### src/rtl/serial_cmp_pkg.sv
// Shared types and reset constants for the bit-serial magnitude comparator.
// Exports: state_t (IDLE/RUN/DONE), E_INIT and G_INIT chain seeds.
package serial_cmp_pkg;

   typedef enum logic [1:0] {
      IDLE = 2'd0,
      RUN  = 2'd1,
      DONE = 2'd2
   } state_t;

   localparam logic E_INIT = 1'b1;
   localparam logic G_INIT = 1'b0;

endpackage

### src/rtl/cmp_bit_slice.sv
// One-bit compare slice: folds a bit pair into the (e, g) chain.
// Ports: a, b bits; e_in/g_in chain in; e_out/g_out chain out.
module cmp_bit_slice (
   input  logic a,
   input  logic b,
   input  logic e_in,
   input  logic g_in,
   output logic e_out,
   output logic g_out
);

   assign e_out = ~(a ^ b) & e_in;
   assign g_out = g_in | (~a & b & e_in);

endmodule

### src/rtl/serial_magnitude_comparator.sv
// Bit-serial MSB-first magnitude comparator with valid/ready handshakes.
// Ports: clk, rst_n (async low); in_valid/in_ready, a_in, b_in operands;
// out_valid/out_ready result; eq, b_gt_a, a_gt_b flags; busy in RUN.
// Option: SERIAL_CMP_EARLY_EXIT_EN stops RUN at the first differing bit.
module serial_magnitude_comparator
   import serial_cmp_pkg::*;
#(
   parameter int WIDTH = 8,
   parameter int CNT_W = $clog2(WIDTH)
) (
   input  logic             clk,
   input  logic             rst_n,
   input  logic             in_valid,
   output logic             in_ready,
   input  logic [WIDTH-1:0] a_in,
   input  logic [WIDTH-1:0] b_in,
   output logic             out_valid,
   input  logic             out_ready,
   output logic             eq,
   output logic             b_gt_a,
   output logic             a_gt_b,
   output logic             busy
);

   state_t           state;
   logic [WIDTH-1:0] a_q;
   logic [WIDTH-1:0] b_q;
   logic [CNT_W-1:0] cnt;
   logic             e_q;
   logic             g_q;

   logic a_bit;
   logic b_bit;
   logic e_nx;
   logic g_nx;
   logic last;

   assign a_bit = a_q[cnt];
   assign b_bit = b_q[cnt];

   cmp_bit_slice u_slice (
      .a     (a_bit),
      .b     (b_bit),
      .e_in  (e_q),
      .g_in  (g_q),
      .e_out (e_nx),
      .g_out (g_nx)
   );

`ifdef SERIAL_CMP_EARLY_EXIT_EN
   // A mismatch fixes the result; lower bits cannot change it.
   assign last = (cnt == '0) | ~e_nx;
`else
   assign last = (cnt == '0);
`endif

   always_ff @(posedge clk or negedge rst_n) begin
      if (!rst_n) begin
         state     <= IDLE;
         cnt       <= CNT_W'(WIDTH - 1);
         e_q       <= E_INIT;
         g_q       <= G_INIT;
         a_q       <= '0;
         b_q       <= '0;
         in_ready  <= 1'b1;
         out_valid <= 1'b0;
         eq        <= 1'b0;
         b_gt_a    <= 1'b0;
         a_gt_b    <= 1'b0;
         busy      <= 1'b0;
      end else begin
         unique case (state)
            IDLE: begin
               if (in_valid) begin
                  a_q      <= a_in;
                  b_q      <= b_in;
                  e_q      <= E_INIT;
                  g_q      <= G_INIT;
                  cnt      <= CNT_W'(WIDTH - 1);
                  in_ready <= 1'b0;
                  busy     <= 1'b1;
                  state    <= RUN;
               end
            end
            RUN: begin
               e_q <= e_nx;
               g_q <= g_nx;
               if (last) begin
                  // Flags come straight from the slice so they
                  // appear together with out_valid.
                  state     <= DONE;
                  busy      <= 1'b0;
                  out_valid <= 1'b1;
                  eq        <= e_nx;
                  b_gt_a    <= g_nx;
                  a_gt_b    <= ~e_nx & ~g_nx;
               end else begin
                  cnt <= cnt - CNT_W'(1);
               end
            end
            DONE: begin
               if (out_ready) begin
                  out_valid <= 1'b0;
                  in_ready  <= 1'b1;
                  state     <= IDLE;
               end
            end
            default: begin
               state     <= IDLE;
               in_ready  <= 1'b1;
               out_valid <= 1'b0;
               busy      <= 1'b0;
            end
         endcase
      end
   end

endmodule

### config.mk
export PLATFORM = asap7
export DESIGN_NAME = serial_magnitude_comparator
export DESIGN_NICKNAME = d
export VERILOG_FILES = /design/src/rtl/serial_cmp_pkg.sv /design/src/rtl/cmp_bit_slice.sv /design/src/rtl/serial_magnitude_comparator.sv
export SDC_FILE = /design/constraint.sdc
export NUM_CORES = 1
export LEC_CHECK = 0
export BUFFER_PORTS_ARGS = -buffer_cell BUFx2_ASAP7_75t_R
export CAP_MARGIN = 30
export CORE_ASPECT_RATIO = 0.7
export CORE_MARGIN = 2
export CORE_UTILIZATION = 25
export CORNER = TC
export CTS_CLUSTER_DIAMETER = 25
export DETAILED_ROUTE_END_ITERATION = 12
export PLACE_DENSITY_LB_ADDON = 0.1
export SYNTH_ARGS = -nofsm -noshare
export SYNTH_HDL_FRONTEND = slang
export SYNTH_SLANG_ARGS = --single-unit
### constraint.sdc
# times in ps, capacitances in fF
create_clock -name clk -period 270 [get_ports clk]
set_input_delay 13.5 -clock clk [delete_from_list [all_inputs] [get_ports clk]]
set_output_delay 13.5 -clock clk [all_outputs]
set_load 3 [all_outputs]
* Word-level counts from Yosys, hierarchy flattened
Cells that the tools add are included.
** Word-level totals
- Flip-flop bits (word level) :: 29
- Latch bits :: 0
- Memory bits (writable) :: 0
- Bits in read-only memories :: 0
- Bits of input ports :: 20
- Output and inout bits :: 6
- Word-level logic and storage cells :: 66
- Memories kept :: 0
** Cells by class
- Add/subtract/negate cells :: 1
- $mul :: 0
- Divide/modulo/power cells :: 0
- Order comparisons :: 1
- Equality and inequality tests :: 6
- Shift operators :: 0
- Mux-type cells :: 22
- Bitwise logic cells :: 13
- Reduce and logical (&&, ||, !) cells :: 11
** Operator list (count)
- AND reduction 3 bit :: 5
- one-hot mux 1 bit (3 select lines) :: 3
- 2-to-1 mux 1 bit :: 8
- inequality test 2 bit, second input constant :: 4
- inverter 1 bit :: 7
- binary-select mux 1 bit (select 3 bit) :: 2
- 2-to-1 mux 2 bit :: 3
- 2-to-1 mux 3 bit :: 2
- one-hot mux 2 bit (3 select lines) :: 1
- one-hot mux 3 bit (2 select lines) :: 1
- AND reduction 2 bit :: 3
- bitwise AND 1 bit :: 4
- less-than comparator 3 x 4 -> 1 bit, second input constant :: 1
- one-hot mux 1 bit (2 select lines) :: 2
- zero test 3 bit :: 1
- subtractor 3 x 1 -> 3 bit, second input constant :: 1
- == test 2 x 1 -> 1 bit, second input constant :: 1
- == test 2 bit, second input constant :: 1
- zero test 2 bit :: 1
- nonzero test 2 bit :: 1
- bitwise OR 1 bit :: 1
- bitwise XOR 1 bit :: 1

* Depth between registers and ports, before layout
Gate-level depths: netlist (run 1).
- Depth after elaboration :: 8
- Gate-level depth with buffers :: 7
- Mapped depth without buffers :: 6

* Cells and area by module
Synthesis (run 1) repeated with hierarchy kept, for this count alone.
** Second synthesis, totals
- Cells, all modules :: 151
- Area total of the unflattened synthesis :: 21.885 um2
** By module, submodules not included
- serial_magnitude_comparator :: instances 1, cells an instance 147, area an instance 21.287 um2, sequential area each 10.993 um2
- cmp_bit_slice :: instances 1, cells an instance 4, area an instance 0.598 um2, sequential area each 0.000 um2

* Least setup slack after synthesis (run 1)
OpenSTA, ideal clock, no wires.
- Path type :: flip-flop to flip-flop
- Start :: reg cnt[2]
- End :: reg g_q
- Setup time :: 28.3 ps
- Arrival time :: 234.9 ps
- Data required time :: 241.7 ps
- Setup slack :: 6.8 ps
- Cell stages (with the launch flop) :: 7
- Buffers on the path :: 0
- Period minus slack after synthesis :: 263.2 ps
- Cell sequence :: DFFASRHQNx1 -> INVx1 -> OA211x2 -> OR3x1 -> OA21x2 -> OR3x1 -> OAI22x1
** On the way
- Word-level cells in the longest chain between the ends :: 7
- Elaborated cells on any way between the ends :: 9
- Those cells by class :: mux: 5; bitwise: 4
** RTL lines
- from (decl) :: line serial_magnitude_comparator.sv:28 : logic [CNT_W-1:0] cnt;
- from (signal assigned) :: line serial_magnitude_comparator.sv:60 : cnt <= CNT_W'(WIDTH - 1);
- from (signal assigned) :: line serial_magnitude_comparator.sv:79 : cnt <= CNT_W'(WIDTH - 1);
- from (signal assigned) :: line serial_magnitude_comparator.sv:98 : cnt <= cnt - CNT_W'(1);
- binary-select mux 1 bit (select 3 bit) :: line serial_magnitude_comparator.sv:38 : assign a_bit = a_q[cnt];
- 2-to-1 mux 1 bit (not written as such) :: line serial_magnitude_comparator.sv:38
- inverter 1 bit :: line cmp_bit_slice.sv:13 : assign g_out = g_in | (~a & b & e_in);
- bitwise AND 1 bit * (2 in a row) :: line cmp_bit_slice.sv:13
- bitwise OR 1 bit * :: line cmp_bit_slice.sv:13
- one-hot mux 1 bit (2 select lines) * :: line serial_magnitude_comparator.sv:72 : unique case (state)
- to (signal assigned) :: line serial_magnitude_comparator.sv:87 : g_q <= g_nx;
- to (decl) :: line serial_magnitude_comparator.sv:30 : logic g_q;
Mark *: on every way between the ends. The rest lies on a longest branch, timed or not. The select of a mux whose other input is x is not followed.
A chain may end at the register's enable or synchronous reset.

* Worst setup path in the final report (run 1)
- Start :: reg cnt[0]
- End :: reg g_q
Same word-level chain as after synthesis.

==> key figures, run 1 <==
STA
  – Setup_tns: -0.552 ps
  – Final period util: 100%
  – Slew Limit Fails: 0
  – Worst slew pin tran: about 110 ps
  – Max Clk Rate: 3700 MHz
  – Tmin final: between 200 and 300 ps
  – Worst Skew: between 2 and 3 ps
  – Setup violators final: 2
  – Final hold vios: 0
  – RSZ-0062 raised after global routing: true
  – PnR worst setup slack: -0.497 ps
  – Slew margin rel.: 65.8%

Clock network
  – TritonCTS clock tree: done
  – Clk sinks: 29
  – Clk buf depth: 2
  – Root buf cell: BUFx4
  – H-tree Lvls: 2
  – CTS Buf Count: 5
  – Clock slew at reported path FFs: 19 ps
  – Worst skew pair latency: 54 ps

Floorplanning
  – Initial core utilization: about a quarter
  – Die width: approximately 15 um
  – Core area: approximately 83 sq um
  – Die height: between 10 and 15 um
  – Total die area: about 180 sq um
  – Num rows: 28
  – IO Pins: 26

GRT
  – Largest net degree at the start of global routing: 25
  – Vias in the first global route: roughly 1.4k
  – Total track usage: 3.23%
  – Global route overflow: 0
  – Global-route wire length before repair: around 730 um

Job
  – Max_cap viols: 0

Synthesis
  – #FFs+latches synth: 29
  – Yosys warns: 1
  – Mapped Cells: approximately 150
  – Synth cell types: 22
  – Register area share after synthesis: between 50% and 60%
  – Synth Area per Inst: approximately 0.14 sq um
  – Syn Std Cell Area: approximately 21 sq um

Route
  – Drt via density: 5.46
  – Final ANT Viol Nets: 0
  – DRC: 0
  – Routed WL: about 480 um
  – M2 wire length: approximately 230 um
  – M4 WL: between 30 and 40 um
  – DR iter-0 viols: 38
  – Vias: 1626
  – DR WL M3: between 150 and 200 um
  – Drt pass-1 iters: 2
  – Routed wire per std cell: ~1.6 um

Run status
  – Status: complete, but fails checks
  – Failing checks: negative setup slack

Worst setup path
  – FF-to-FF End: g_q
  – Worst Reg2Reg Path Length in Cells: 7
  – CP max FO: 18
  – CP required: 305 ps
  – Reg2Reg Launch Point: cnt[0]
  – CP Class: flip-flop to flip-flop
  – Crit. End Element: flip-flop
  – Worst setup SP type: flip-flop
  – R2r setup slk: -0.5 ps
  – Worst Path Arrival: between 300 and 400 ps

Place
  – Final Wtd Congestion: 0.532
  – Detailed Place HPWL: between 300 and 400 um
  – Cell count after placement: 260
  – Port bufs: 25

Layout
  – Most frequent cells in the layout: BUFx2 (55), DFFASRHQNx1 (29), TIEHIx1 (29)
  – Non-filler instance count after layout: about 300
  – FF+latch area: approximately 11 sq um
  – Final Net Count: 261
  – Area grow syn2layout: 37.5%
  – Ant. Diodes: 0
  – Fillers: 421
  – Leading cell type in the layout, fill and taps excluded: BUFx2
  – Area of the multi-input gates: 8.69 sq um
  – Layout cell share with drive strength beyond 1: approximately two fifths

Min path
  – Min-delay worst type: input port to asynchronous set/reset pin

Power
  – Final total power: 693 uW
  – PD cells: 23600 mW/mm^2
  – Worst VDD drop: 0.00560 V
  – Lkg Pwr: just under 0.02 uW
[where the power goes]
part | internal (uW) | switching, uW
Combinational | 176 | 167
Clock | 67.8 | 44.6
Sequential | 197 | 39.9
Total | 441 | 252
[kinds of logic after synthesis]
logic type	count (synthesis)	synth area share [%]
other cells	1	0.205
buf+inv	32	7.98
compound gates	46	21.9
flops	29	51.4
simple gates	43	17.7
xor+xnor	1	0.819
[how the worst max path moves through the flow]
| stage | from | to | slack (ps) |
|---|---|---|---|
| after floorplan | cnt[2] | g_q | 7 |
| after global placement | cnt[0] | g_q | 2 |
| after detailed placement | cnt[0] | g_q | -2 |
| after CTS | cnt[0] | eq | 1 |
| after global routing | cnt[0] | g_q | -5 |
| final | cnt[0] | g_q | -0.5 |
[per-layer routing]
metal  GRT usage [%]  vias to the layer above  share of wire, %
M1                 -                      643                 -
M2              8.29                      893                49
M3              5.00                       72                39
M4              1.59                       18               7.6
M5              1.09                        0               3.6
M6                 0                        0                 0
M7                 0                        -                 0
[critical path, stage by stage, from the launching register on]
cell	delay, ps
DFFASRHQNx1	64
BUFx6f	30
NAND2x1	11
OA211x2	38
OR3x1	29
OA21x2	22
OR3x1	37
OAI22x1	16
[cell type report]
| type | count | area share [%] |
|---|---|---|
| tie cells | 29 | 4.32 |
| repair buffers | 62 | 16.2 |
| well taps | 56 | 5.56 |
| multi-input cells | 90 | 29.6 |
| clock buffers | 8 | 3.37 |
| flip-flops and latches | 29 | 37.4 |
| inverters | 24 | 3.57 |
[sequential cells by signal, indices dropped and copies added (netlist names)]
signal     cells
a_gt_b         1
e_q            1
cnt            3
state          2
b_q            8
out_valid      1
busy           1
eq             1
a_q            8
in_ready       1
g_q            1
b_gt_a         1
[synthesized netlist by cell type (all sizes together)]
cell       instances  area (sq um)
DFFASRHQN         29          11.0
AO21              25          2.19
INV               24          1.05
NAND2             12          1.05
AND2              10         0.875
BUF                8         0.656
NOR2               8         0.700
OA211              7         0.816
OA21               6         0.612
OR3                6         0.525
AND3               5         0.437
AO22               2         0.277
OAI21              2         0.233
OAI22              2         0.292
AND4               1         0.102
AO32               1         0.117
AOI22              1         0.146
OR2                1        0.0875
TIEHI              1        0.0437
XOR2               1         0.175
[repair_timing]
item / in CTS / in global routing
resized for setup: 0 / 1
endpoints found under the hold margin: 43 / 0
setup buffers: 0 / 1
setup endpoints to repair: 0 / 5
hold buffers: 29 / 0
[stage by stage]
step	utilization [%]	cell area (sq um)	worst slack (ps)	hold WS (ps)
after floorplan	-	22.6	6.75	-13.2
after global placement	31.5	26.1	1.60	38.2
after detailed placement	31.5	26.1	-2.01	38.3
after CTS	35.3	29.2	1.06	3.00
after global routing	35.5	29.4	-4.69	4.07
final	35.5	29.4	-0.497	4.75
(Power assumes the default switching activity.)
==> run 2: changes to the inputs <==
BUFFER_PORTS_ARGS = -buffer_cell BUFx3_ASAP7_75t_R   (was -buffer_cell BUFx2_ASAP7_75t_R)
==> run 2 against run 1 <==
Net effect: the run now ends clean; clock power up 5%; critical path depth unchanged; clock skew down 0.076 ps; non-clock buffer count down 3; flip-flop and latch count unchanged; register-to-register slack about the same.
==> key figures, run 2 (synthesis gave the netlist of run 1 again) <==
Run status
  – Status: completed

Worst setup path
  – Worst Path Arrival: 303 ps
  – CP required: 304 ps
  – CP Class: flip-flop to flip-flop
  – Worst setup SP type: flip-flop
  – CP startpoint: cnt[0]
  – Reg2Reg Launch Point: cnt[0]
  – CP max FO: 18
  – Crit. End Element: flip-flop

GRT
  – M4 Track Usage GR: between 1.5 and 2%
  – M3 Use GR: 5.36%
  – Largest net degree at the start of global routing: 30
  – Global-route wire length before repair: ~760 um
  – Global route overflow: 0
  – M2 Use GR: around 8%
  – Total track usage: between 3 and 4%
  – GR peak layer: M2
  – Vias in the first global route: roughly 1.5k

Floorplanning
  – Core area: about 83 sq um
  – Initial core utilization: approximately a quarter
  – Num rows: 28
  – Die height: ~12 um
  – IO Pins: 26
  – Total die area: about 180 sq um
  – Die width: roughly 15 um

STA
  – Worst slew pin tran: 135 ps
  – Slew Limit Fails: 0
  – Final period util: about 100%
  – Final hold vios: 0
  – Setup violators final: 0
  – Max Clk Rate: ~3700 MHz
  – Tmin final: about 270 ps
  – Hold slack: between 3 and 4 ps
  – Slew margin rel.: between 50 and 60%
  – Worst Skew: around 2.9 ps
  – PnR worst setup slack: 0.863 ps
  – RSZ-0062 raised after global routing: true

Layout
  – FF+latch area: between 10 and 15 sq um
  – Largest regs: a_q: 8 flops, b_q: 8 flops, cnt: 3 flops
  – Most frequent cells in the layout: BUFx3 (30), DFFASRHQNx1 (29), TIEHIx1 (29)
  – Area grow syn2layout: 38.1%
  – Layout cell share with drive strength beyond 1: between 30% and 40%
  – Fillers: about 440
  – Final Net Count: 258
  – Area of the multi-input gates: ~8.6 sq um
  – Ant. Diodes: 0
  – Leading cell type in the layout, fill and taps excluded: BUFx3

Clock network
  – CTS Buf Count: 5
  – Worst skew pair latency: about 54 ps
  – Clock slew at reported path FFs: between 15 and 20 ps
  – Clk sinks: 29
  – Clk buf depth: 2
  – TritonCTS clock tree: done
  – Root buf cell: BUFx4
  – Post-CTS sizing: 0
  – H-tree Lvls: 2

Power
  – Lkg Pwr: about 0.02 uW
  – PD cells: between 20000 and 25000 mW/mm^2
  – Worst VDD drop: between 0.005 and 0.006 V

Route
  – Drt pass-1 iters: 3
  – Routed WL: 461 um
  – DR WL M3: between 150 and 200 um
  – Routed wire per std cell: around 1.6 um
  – Vias: 1592
  – Drt via density: approximately 5.4
  – DRC: 0
  – M2 wire length: ~220 um
  – M4 WL: about 34 um
  – DR iter-0 viols: 27
  – Final ANT Viol Nets: 0

Min path
  – Min-delay worst type: input port to flip-flop
  – Hold Crit Start: in_valid

Place
  – Dpl ws: -1.81 ps
  – Detailed Place HPWL: roughly 350 um
  – Final Wtd Congestion: approximately 0.53
  – Port bufs: 25

Job
  – Max_cap viols: 0
[run 2: report_power, final]
| group | leakage (uW) | internal [uW] | switching [uW] | total (uW) |
|---|---|---|---|---|
| Clock | 0.00138 | 73.4 | 44.5 | 118 |
| Sequential | 0.00491 | 197 | 39.0 | 236 |
| Combinational | 0.0143 | 178 | 165 | 342 |
[run 2: path summary, 6_finish.rpt]
| check | slack (ps) | depth (start not counted) | endpoint |
|---|---|---|---|
| min in group asynchronous | 9 | 3 | out_valid |
| max in group asynchronous | 195 | 3 | cnt[2] |
| hold reg to reg | 57 | 1 | g_q |
| setup / recovery | 0.9 | 7 | g_q |
| setup reg to reg | 0.9 | 7 | g_q |
| hold / removal | 4 | 4 | in_ready |
[run 2: repair_timing]
item | 4_1_cts | 5_1_grt
setup buffers | 0 | 0
endpoints found under the setup margin | 0 | 3
hold buffers | 27 | 0
hold endpoints to repair | 48 | 0
[run 2: cell type report]
cell class	instances	share of cell area, %
Inverter	24	3.56
Tie cell	29	4.30
Sequential cell	29	37.2
Clock buffer	8	3.60
Multi-Input combinational cell	90	29.2
Timing Repair Buffer	59	16.5
Tap cell	56	5.53
[run 2: critical path, stage by stage, from the launching register on]
cell and delay, ps:
DFFASRHQNx1 64, BUFx6f 30, NAND2x1 11, OA211x2 37
OR3x1 30, OA21x2 22, OR3x1 37, OAI22x1 16
[run 2: stage by stage]
| stage | cell area [sq um] | setup TNS (ps) | total power [uW] | instances | utilization [%] |
|---|---|---|---|---|---|
| floorplan | 22.6 | 0 | 516 | 180 | - |
| global placement | 26.5 | 0 | 578 | 260 | 32.0 |
| detailed placement | 26.5 | -3.02 | 580 | 260 | 32.0 |
| CTS | 29.5 | 0 | 704 | 295 | 35.6 |
| global route | 29.5 | -14.5 | 727 | 295 | 35.6 |
| finish | 29.5 | 0 | 697 | 295 | 35.6 |
[run 2: metal layers]
| layer | share of wire (%) | vias up |
|---|---|---|
| M1 | - | 636 |
| M2 | 48 | 876 |
| M3 | 40 | 63 |
| M4 | 7.4 | 17 |
| M5 | 3.9 | 0 |
| M6 | 0 | 0 |
| M7 | 0 | - |
